==> config.mk <==
export PLATFORM = ihp-sg13g2
export DESIGN_NAME = return_stack
export DESIGN_NICKNAME = d
export VERILOG_FILES = /design/src/rtl/rat_pkg.sv /design/src/rtl/return_stack.sv
export SDC_FILE = /design/constraint.sdc
export NUM_CORES = 1
export LEC_CHECK = 0
export BUFFER_PORTS_ARGS = -buffer_cell sg13g2_buf_2
export CAP_MARGIN = 10
export CORE_MARGIN = 20
export CORE_UTILIZATION = 50
export CTS_CLUSTER_DIAMETER = 100
export CTS_CLUSTER_SIZE = 7
export DETAILED_ROUTE_END_ITERATION = 8
export MAX_ROUTING_LAYER = Metal4
export PLACE_DENSITY = 0.77
export SLEW_MARGIN = 20
export SYNTH_ARGS = -nofsm -noshare
export SYNTH_HDL_FRONTEND = slang
export SYNTH_SLANG_ARGS = --single-unit
==> constraint.sdc <==
create_clock -name RS_CLK -period 1.2 [get_ports RS_CLK]
set_clock_uncertainty 0.2 [all_clocks]
set_input_delay 0.24 -clock RS_CLK [delete_from_list [all_inputs] [get_ports RS_CLK]]
set_output_delay 0.24 -clock RS_CLK [all_outputs]
set_load 0.01 [all_outputs]
==> src/rtl/rat_pkg.sv <==
// Shared RAT CPU datapath types: program-counter address width and address type.
// Used by the program counter and the return-address stack so both agree on the width.
package rat_pkg;
  localparam int ADDR_W = 10;
  typedef logic [ADDR_W-1:0] pc_addr_t;
endpackage

==> src/rtl/return_stack.sv <==
// Return-address stack: push on CALL, pop on RET. All updates on the RS_CLK rising edge;
// top/flags are combinational from registers. No backpressure: errors are sticky flags, never stalls.
module return_stack
  import rat_pkg::*;
#(
  parameter int DEPTH     = 8,
  parameter int STK_ADDRW = rat_pkg::ADDR_W
) (
  input  logic                       RS_CLK,
  input  logic                       RS_RST_N,
  input  logic                       RS_PUSH,
  input  logic                       RS_POP,
  input  logic                       RS_FLUSH,
  input  logic                       RS_CLR_ERR,
  input  logic [STK_ADDRW-1:0]       RS_DIN,
  output logic [STK_ADDRW-1:0]       RS_TOP,
  output logic                       RS_EMPTY,
  output logic                       RS_FULL,
  output logic [$clog2(DEPTH):0]     RS_COUNT,
  output logic                       RS_OVF,
  output logic                       RS_UNF
);

  localparam int PW = $clog2(DEPTH);
  localparam int CW = PW + 1;
  localparam logic [CW-1:0] FULL_CNT = CW'(DEPTH);

  logic [STK_ADDRW-1:0] r_mem [DEPTH];
  logic [CW-1:0]        r_count;
  logic                 r_ovf;
  logic                 r_unf;

  logic                 w_empty;
  logic                 w_full;
  logic [CW-1:0]        w_top_cnt;
  logic [PW-1:0]        w_top_idx;
  logic [PW-1:0]        w_wr_idx;
  logic                 w_ovf_evt;
  logic                 w_unf_evt;

  assign w_empty   = (r_count == '0);
  assign w_full    = (r_count == FULL_CNT);
  assign w_top_cnt = r_count - CW'(1);
  assign w_top_idx = w_top_cnt[PW-1:0];
  assign w_wr_idx  = r_count[PW-1:0];

  // Flush suppresses push/pop entirely, so it also suppresses their error events.
  assign w_ovf_evt = !RS_FLUSH && RS_PUSH && !RS_POP && w_full;
  assign w_unf_evt = !RS_FLUSH && RS_POP && !RS_PUSH && w_empty;

  always_ff @(posedge RS_CLK or negedge RS_RST_N) begin
    if (!RS_RST_N) begin
      r_count <= '0;
      for (int i = 0; i < DEPTH; i++) begin
        r_mem[i] <= '0;
      end
    end else if (RS_FLUSH) begin
      r_count <= '0;
    end else if (RS_PUSH && RS_POP && !w_empty) begin
      r_mem[w_top_idx] <= RS_DIN;
    end else if (RS_PUSH) begin
      if (!w_full) begin
        r_mem[w_wr_idx] <= RS_DIN;
        r_count         <= r_count + CW'(1);
      end
    end else if (RS_POP && !w_empty) begin
      r_count <= w_top_cnt;
    end
  end

  always_ff @(posedge RS_CLK or negedge RS_RST_N) begin
    if (!RS_RST_N) begin
      r_ovf <= 1'b0;
      r_unf <= 1'b0;
    end else begin
      r_ovf <= w_ovf_evt | (r_ovf & ~RS_CLR_ERR);
      r_unf <= w_unf_evt | (r_unf & ~RS_CLR_ERR);
    end
  end

  assign RS_TOP   = w_empty ? '0 : r_mem[w_top_idx];
  assign RS_EMPTY = w_empty;
  assign RS_FULL  = w_full;
  assign RS_COUNT = r_count;
  assign RS_OVF   = r_ovf;
  assign RS_UNF   = r_unf;

endmodule

==> flow_summary.toml, run 1 <==
[worst_setup_path]
arrival_ps = 1340
worstPathCellList = "buf_2 > mux2_1 > a221oi_1 > nor2b_2 > a221oi_1 > buf_2"
crit_buf_inv = 2
worst-path-max-fanout = 8
cp.required_ps = 760
crit_family = "flip-flops"
slowest_delay_ps = 250
r2r_cells = 8
startpoint_type = "flip-flop"
r2r-end = "r_mem[1]"
r2r_setup_slack_ps = -340
crit_type = "flip-flop to output pin"
r2r_start = "RS_COUNT[1]"
crit_path_top_delay_cell = "dfrbpq_2"
endpoint_kind = "output pin"

[yosys]
syn_inst = 348
yosysUniqueCellTypes = 29
synth.avg_cell_area_um2 = 22.9
synth_seq_area_share = 0.529
netlist_top_cells_area = "dfrbpq_1 53%, mux2_1 22%, a221oi_1 4.7%, buf_8 2.7%, mux4_1 2.4%"
synth_top_area_share = 0.529
yosysTopAreaCell = "dfrbpq_1"
synth_nets = 364
yosys_warnings = 1
ys_ff_latch = 86
syn_area_um2 = 7960

[place]
place_congestion = 0.615
pre_cts_ws_ps = -259
post-dp-hpwl_um = 10900
io_buffers = 33

[clock_tree]
cts_buffers = 17
cts_tree = "built"
clock-sinks = 86
cts_root_buffer = "buf_4"
clock_latency_ps = 340
clkTransAtPathRegs_ps = 40
cts_htree_levels = 4
clockBufferDepth = 2

[timing]
layout_min_cycle_time_ps = 1780
tightest_slew_ps = 230
hold_viol_final = 0
setup_violations = 99
slew_headroom = 0.908
drv_fanout = 1
layout_setup_ws_ps = -582
slew_violations = 0
rsz0062_at_grt = "yes"
fmaxAchievable_mhz = 561
whs_ps = 93.6
finalCritPeriodShare = 1.48

[layout]
syn_to_final_growth_pct = 27.1
seq_area_um2 = 4220
layout-drive-gt1-share = 0.283
layout.cells.most_common = "mux2_1"
diodes = 0
fin_nets = 510
final_cell_mix = "98 x mux2_1, 82 x dfrbpq_1, 56 x buf_1"
multi_input_area_um2 = 3260
fillers = 643

[global_route]
grt_max_degree = 17
antenna_found_initial = 0
grt_usage = 0.105
grt_pass1_wl_um = 23800
grt_pass1_vias = 3513
grt-ovfl-total = 0

[die]
io_pins = 34
die-area_um2 = 27600
floorplan.initialDensity = 0.523
taps = 0
coreArea_um2 = 15200
die_y_um = 166
die_w_um = 166
rows = 32

[drt]
drc = 0
drt_iter0_markers = 238
wl_per_cell_um = 31.6
via_count = 3403
viasPerCell = 6.78
dr.pass1.iters = 4
ant_nets = 0
wirelength_um = 15900

[hold_path]
hold_path_startpoint = "RS_OVF"
hold_path_end = "RS_OVF"
hold_class = "flip-flop to flip-flop"
holdPathStages = 2

[pwr]
p_leak_nw = 417
vdd_drop_max_uv = 9550
powerDensity_nw_per_um2 = 704

[status]
outcome = "finished with violations"
violations = "max-fanout violations, negative setup slack"

[run]
drv_cap = 0
[layout make-up]
class,instances,area share
Clock buffer,17,0.0387
Multi-Input combinational cell,217,0.322
Sequential cell,86,0.417
Inverter,6,0.00341
Clock inverter,10,0.00538
Timing Repair Buffer,166,0.213
[cells in the mapped netlist (all sizes together)]
master and number:
mux2 98, a221oi 26, a21o 3, nand2 9
nor3 4, o21ai 8, dfrbpq 86, and2 14
buf 39, mux4 5, xnor2 1, inv 6
or2 1, nor2b 20, nand4 6, a21oi 5
nand3b 1, nand2b 6, nand3 3, nor2 6
nor4 1
[stage by stage]
stage | TNS, ps | power [mW] | cell area [um^2] | cells | utilization
4_1_cts | -23110 | 7.09 | 9840 | 494 | 0.647
3_3_place_gp | -17590 | 5.20 | 8860 | 438 | 0.582
3_5_place_dp | -18400 | 5.22 | 8860 | 438 | 0.582
5_1_grt | -30260 | 7.32 | 10100 | 502 | 0.665
6_report | -24660 | 7.12 | 10100 | 502 | 0.665
2_1_floorplan | -1840 | 4.97 | 8120 | 348 | -
[flip-flops by register name, indices dropped and copies added (netlist names)]
signal,flops
RS_UNF,1
RS_COUNT,4
r_mem,80
RS_OVF,1
[kinds of logic (layout without fill, tap and decap cells)]
family | Yosys count | after routing | synth area share
mux | 103 | 103 | 0.247
flops | 86 | 86 | 0.529
simple gates | 71 | 71 | 0.0857
buf+inv | 45 | 199 | 0.0682
compound gates | 42 | 42 | 0.0677
xor+xnor | 1 | 1 | 0.00182
[worst reg2reg max path: stages (launching register included)]
cell and delay (ps):
dfrbpq_2 240, buf_1 100, nor3_2 110, buf_2 110, buf_1 80, nand4_1 140, a21oi_2 170, buf_8 130
mux2_1 160
[power by group]
part,total [mW],internal [mW],switching (mW)
combinational,0.866,0.530,0.335
clock,1.79,1.03,0.759
sequential,4.47,4.34,0.128
[how the worst max path moves through the flow]
stage	start	end	slack, ps	depth (start not counted)
floorplan	RS_COUNT[0]	RS_TOP[4]	-90	7
global placement	RS_COUNT[1]	r_mem[21]	-250	6
detailed placement	RS_COUNT[0]	r_mem[76]	-260	7
CTS	RS_COUNT[1]	RS_TOP[8]	-570	5
global route	RS_COUNT[0]	RS_TOP[7]	-660	6
finish	RS_COUNT[0]	RS_TOP[8]	-580	6
[layer usage]
layer | share of wire | wire length, um | up-vias | GRT usage
Metal5 | 0 | 0 | - | -
Metal4 | 0.054 | 850 | 0 | 0.00390
Metal3 | 0.44 | 7050 | 136 | 0.123
Metal2 | 0.50 | 7980 | 1631 | 0.181
Metal1 | - | - | 1636 | -
[what timing repair did]
| action | 4_1_cts | 5_1_grt |
|---|---|---|
| pin swaps | 14 | 13 |
| endpoints found under the setup margin | 101 | 102 |
| setup buffers | 16 | 11 |
| endpoints found under the hold margin | 88 | 1 |
| gates resized for setup | 30 | 32 |
| hold buffers | 13 | 1 |
Note: power is estimated with default switching activity, not from simulation.
==> inputs of run 2 (changes only) <==
--- a/config.mk
+++ b/config.mk
@@ -8,5 +8,5 @@
 export BUFFER_PORTS_ARGS = -buffer_cell sg13g2_buf_2
 export CAP_MARGIN = 10
-export CORE_MARGIN = 20
+export CORE_MARGIN = 22
 export CORE_UTILIZATION = 50
 export CTS_CLUSTER_DIAMETER = 100
==> constraint.sdc (replaced) <==
create_clock -name RS_CLK -period 1.2 [get_ports RS_CLK]
set_clock_uncertainty 0.2 [all_clocks]
set_input_delay 0.06 -clock RS_CLK [delete_from_list [all_inputs] [get_ports RS_CLK]]
set_output_delay 0.06 -clock RS_CLK [all_outputs]
set_load 0.01 [all_outputs]
==> run 2 against run 1 <==
The flow still finishes with violations (max-fanout violations, negative setup slack). Hold slack got worse by 56 ps. Combinational power down 5.7%. Power is 0.62% lower. Largest power group unchanged. Maximum frequency increased by 9.9%. Sequential share of layout area increased by 1.6 points. Wire length shrank 3.3%. Worst setup slack improved by 160 ps. Register-to-register slack improved by 40 ps. Die area increased by 4.9%.
==> flow_summary.toml, run 2 (same netlist as run 1, synthesis figures left out) <==
[status]
outcome = "finished with violations"
violations = "max-fanout violations, negative setup slack"

[drt]
drt_iter0_markers = 152
ant_nets = 0
dr.pass1.iters = 4
via_count = 3191
wirelength_um = 15400
drc = 0
wl_per_cell_um = 32.0
viasPerCell = 6.65

[global_route]
grt_pass1_vias = 3420
grt_usage = 0.102
grt-ovfl-total = 0
grt_pass1_wl_um = 23700
grt_max_degree = 17
antenna_found_initial = 0

[die]
coreArea_um2 = 15700
die_w_um = 170
taps = 0
floorplan.initialDensity = 0.507
rows = 33
io_pins = 34
die_y_um = 170
die-area_um2 = 29000

[layout]
top_register = "r_mem"
final_cell_mix = "98 x mux2_1, 82 x dfrbpq_1, 47 x buf_2, 47 x buf_1, 42 x buf_8"
diodes = 0
largest_reg_flops = 80
fin_nets = 488
final_core_util = 0.621
syn_to_final_growth_pct = 22.5
layout-drive-gt1-share = 0.260
stdcell_count = 480
fillers = 746
layout.cells.most_common = "mux2_1"

[hold_path]
hold_path_end = "RS_OVF"
hold_path_startpoint = "RS_CLR_ERR"
holdPathStages = 3
hold_class = "input port to flip-flop"

[place]
post-dp-hpwl_um = 11200
io_buffers = 33
place_congestion = 0.612
dp.cells = 426
pre_cts_ws_ps = -112

[timing]
slew_violations = 0
drv_fanout = 1
layout_min_cycle_time_ps = 1620
tightest_slew_ps = 209
fin_tns_setup_ps = -21330
finalCritPeriodShare = 1.35
rsz0062_at_grt = "yes"
fmaxAchievable_mhz = 617
hold_viol_final = 0
setup_violations = 97
layout_setup_ws_ps = -422
slew_headroom = 0.917

[clock_tree]
clockBufferDepth = 2
cts_buffers = 17
clock_latency_ps = 340
cts_tree = "built"
cts_root_buffer = "buf_4"
cts_htree_levels = 4
clkTransAtPathRegs_ps = 30
clock-sinks = 86

[worst_setup_path]
startpoint_type = "flip-flop"
r2r_setup_slack_ps = -300
r2r_start = "RS_COUNT[0]"
arrival_ps = 1360
r2r_cells = 8
endpoint_kind = "output pin"
worst-path-max-fanout = 7
crit_type = "flip-flop to output pin"
r2r-end = "r_mem[16]"
cp.required_ps = 940

[pwr]
power_mw = 7.08
powerDensity_nw_per_um2 = 726
vdd_drop_max_uv = 6600
p_leak_nw = 453

[run]
drv_cap = 0
run 2: changes by cell type in the layout (fill, tap and decap cells not counted), sizes merged:
cell         before  now
buf             169  145
dlygate4sd3      14   16
run 2: how the worst max path moves through the flow:
stage                      from         to  slack [ps]
finish              RS_COUNT[0]  RS_TOP[5]        -420
global route        RS_COUNT[0]  RS_TOP[3]        -510
CTS                 RS_COUNT[0]  RS_TOP[5]        -430
detailed placement  RS_COUNT[0]   r_mem[1]        -110
global placement    RS_COUNT[0]  RS_TOP[4]        -100
floorplan           RS_COUNT[0]  r_mem[62]         -40
run 2: per-stage QoR:
| step | cell area [um^2] | hold slack (ps) |
|---|---|---|
| after global routing | 9750 | 18.8 |
| final | 9750 | 37.9 |
| after global placement | 8660 | 14.0 |
| after CTS | 9620 | 31.6 |
| after floorplan | 8000 | -84.3 |
| after detailed placement | 8660 | 19.3 |
run 2: layout make-up:
| cell class | instances | area (um^2) | area share |
|---|---|---|---|
| clock inverters | 10 | 54.4 | 0.00558 |
| clock buffers | 17 | 392 | 0.0402 |
| repair buffers | 144 | 1790 | 0.184 |
| inverters | 6 | 34.5 | 0.00354 |
| multi-input cells | 217 | 3260 | 0.334 |
| flip-flops and latches | 86 | 4220 | 0.433 |
run 2: report_power, final:
part           switching, mW  internal [mW]
combinational          0.318          0.499
sequential             0.135           4.34
clock                  0.758           1.03
total                   1.21           5.87
run 2: routing by layer:
metal,wire [um],vias up,track usage,part of all wire
Metal1,-,1592,-,-
Metal4,709,0,0.00126,0.046
Metal2,7740,1482,0.180,0.50
Metal3,6910,117,0.119,0.45
Metal5,0,-,-,0
run 2: repair_timing:
item                                    4_1_cts  5_1_grt
resized for setup                            32       17
setup buffers                                10        3
cloned                                        0        0
endpoints found under the hold margin       100        0
hold buffers                                 16        0
pin swaps                                    11        6
endpoints found under the setup margin       97       98
run 2: worst max-delay path: stages (launching register included):
cell	delay, ps
dfrbpq_2	250
buf_4	140
mux2_1	170
a221oi_1	160
nor2b_2	150
a221oi_1	50
buf_2	110
==> inputs of run 3 (changes only) <==
Settings changed: ABC_AREA from default to 1, CORE_UTILIZATION 50 to 35, PLACE_DENSITY 0.77 to 0.58.
==> run 3 against run 2 <==
The flow finishes with violations (negative hold slack, max-fanout violations, negative setup slack). Largest power group is now combinational cells. Register-to-register slack lost 60 ps. Maximum frequency increased by 1.9%. Non-clock buffer count grew 97. Clock power grew 67%. Sequential cell count is the same. Highest routed layer unchanged. Combinational power rose to 9.8 times the previous value. Hold slack got worse by 69 ps. Wire length increased by 54%. Sequential share of layout area down 11 points. First-iteration DRC count is 85% higher. Worst setup slack better by 30 ps.
==> flow_summary.toml, run 3 <==
[status]
outcome = "finished with violations"
violations = "negative hold slack, max-fanout violations, negative setup slack"

[worst_setup_path]
slowest_delay_ps = 190
r2r-end = "r_mem[52]"
startpoint_type = "flip-flop"
crit_top_cell = "buf_8"
r2r_cells = 12
worstPathCellList = "nor2_2 > buf_8 > xnor2_1 > buf_8 > buf_2 > buf_8 > nand3_1 > nor2b_2 > buf_2"
endpoint_kind = "output pin"
crit_path_top_delay_cell = "dfrbpq_2"
r2r_start = "RS_COUNT[0]"
cp.required_ps = 940
crit_type = "flip-flop to output pin"
r2r_setup_slack_ps = -360
arrival_ps = 1330
worst-path-max-fanout = 5

[clock_tree]
cts_root_buffer = "buf_8"
clock-sinks = 86
cts_buffers = 17
postCtsHoldBufs = 15
clockBufferDepth = 2
clkTransAtPathRegs_ps = 30
cts_htree_levels = 4
cts_tree = "built"
clock_latency_ps = 290

[die]
io_pins = 34
floorplan.initialDensity = 0.360
rows = 41
coreArea_um2 = 24600
die_w_um = 203
taps = 0
die_y_um = 203
die-area_um2 = 41300

[place]
io_buffers = 33
place_congestion = 0.667
pre_cts_ws_ps = -292
placed_cell_area_um2 = 10300
dp.cells = 717
post-dp-hpwl_um = 16500

[yosys]
syn_inst = 592
synth_seq_area_share = 0.475
ys_ff_latch = 86
post-synth-top-count-cell = "nand2_1"
netlist_top_cells_area = "dfrbpq_1 47%, nand2_1 14%, nand3_1 11%, nand2_2 4.3%, a22oi_1 3.5%"
yosysTopAreaCell = "dfrbpq_1"
synth.avg_cell_area_um2 = 15.0
syn_area_um2 = 8870
ys.flop_type = "dfrbpq_1"
synth_nets = 608
yosysUniqueCellTypes = 25
synth_common_cells = "177 x nand2_1, 105 x nand3_1, 86 x dfrbpq_1"
yosys_warnings = 1
synth_top_area_share = 0.475

[layout]
layout-drive-gt1-share = 0.426
top_register = "r_mem"
stdcell_count = 807
diodes = 0
fin_nets = 815
largest_reg_flops = 80
layout.cells.most_common = "nand2_2"
fin_area_um2 = 13100
final_cell_mix = "149 x nand2_2, 105 x nand3_1, 83 x dfrbpq_1"
syn_to_final_growth_pct = 47.6
final_core_util = 0.532

[drt]
wl_metal2_um = 12100
wl_per_cell_um = 29.3
ant_nets = 0
metal4_length_um = 1190
drt_iter0_markers = 281
wl_metal3_um = 10400
via_count = 4961
wirelength_um = 23700
dr.pass1.iters = 4
drc = 0
viasPerCell = 6.15

[global_route]
antenna_found_initial = 0
grt_pass1_vias = 5048
grt_usage = 0.102
grt_pass1_wl_um = 34800
grt-ovfl-total = 0
grt_max_degree = 17

[timing]
layout_min_cycle_time_ps = 1590
tightest_slew_ps = 258
setup_violations = 98
slew_headroom = 0.897
fin_tns_setup_ps = -30200
rsz0062_at_grt = "yes"
finalCritPeriodShare = 1.33
layout_setup_ws_ps = -391
fmaxAchievable_mhz = 628
hold_viol_final = 1
slew_violations = 0
drv_fanout = 1
whs_ps = -31.4

[hold_path]
hold_path_startpoint = "RS_POP"
holdPathStages = 6
hold_class = "input port to flip-flop"
hold_path_end = "RS_OVF"

[pwr]
p_leak_nw = 847
vdd_drop_max_uv = 35100
powerDensity_nw_per_um2 = 1300
power_mw = 17.0

[run]
drv_cap = 0
-- run 3: worst max-delay path by stage --
| stage | start | to | slack [ps] | cells past startpoint |
|---|---|---|---|---|
| final | RS_COUNT[0] | RS_TOP[0] | -390 | 9 |
| after global routing | RS_COUNT[0] | RS_TOP[8] | -480 | 9 |
| after CTS | RS_COUNT[1] | RS_TOP[8] | -420 | 9 |
| after detailed placement | RS_COUNT[0] | RS_TOP[8] | -290 | 9 |
| after global placement | RS_COUNT[0] | RS_TOP[8] | -270 | 9 |
| after floorplan | RS_COUNT[0] | r_mem[76] | -130 | 11 |
-- run 3: metal layers --
layer / track usage / share of wire / vias to the layer above
Metal4: 0.000533 / 0.050 / 0
Metal5: - / 0 / -
Metal3: 0.123 / 0.44 / 190
Metal2: 0.177 / 0.51 / 2309
Metal1: - / - / 2462
-- run 3: area by class of cell --
cell class	instances	area, um^2
fillers	1348	11500
multi-input cells	440	4350
flip-flops and latches	86	4220
repair buffers	241	3590
clock buffers	17	749
inverters	13	129
clock inverters	10	54.4
-- run 3: critical path: cells and delay by family, from the launching register on --
kind          cells  cell delay [ps]
xor+xnor          1              120
buf+inv           5              480
flops             1              190
simple gates      3              250
-- run 3: kinds of logic (layout without fill, tap and decap cells) --
logic type / after synthesis / in the layout / share of synthesized area
AO/OA/AOI/OAI: 35 / 35 / 0.0416
XOR/XNOR: 2 / 2 / 0.00327
buffers and inverters: 66 / 281 / 0.0904
AND/OR/NAND/NOR: 403 / 403 / 0.390
flip-flops: 86 / 86 / 0.475
-- run 3: timing repair --
action,CTS,global route
setup buffers,37,23
setup endpoints to repair,97,98
hold endpoints to repair,92,1
gates cloned,0,0
pin swaps,37,48
resized for setup,95,98
-- run 3: report_power, final --
part / internal [mW] / switching [mW] / total (mW)
logic: 4.46 / 3.52 / 7.99
clock network: 2.02 / 0.973 / 2.99
registers: 5.50 / 0.494 / 5.99
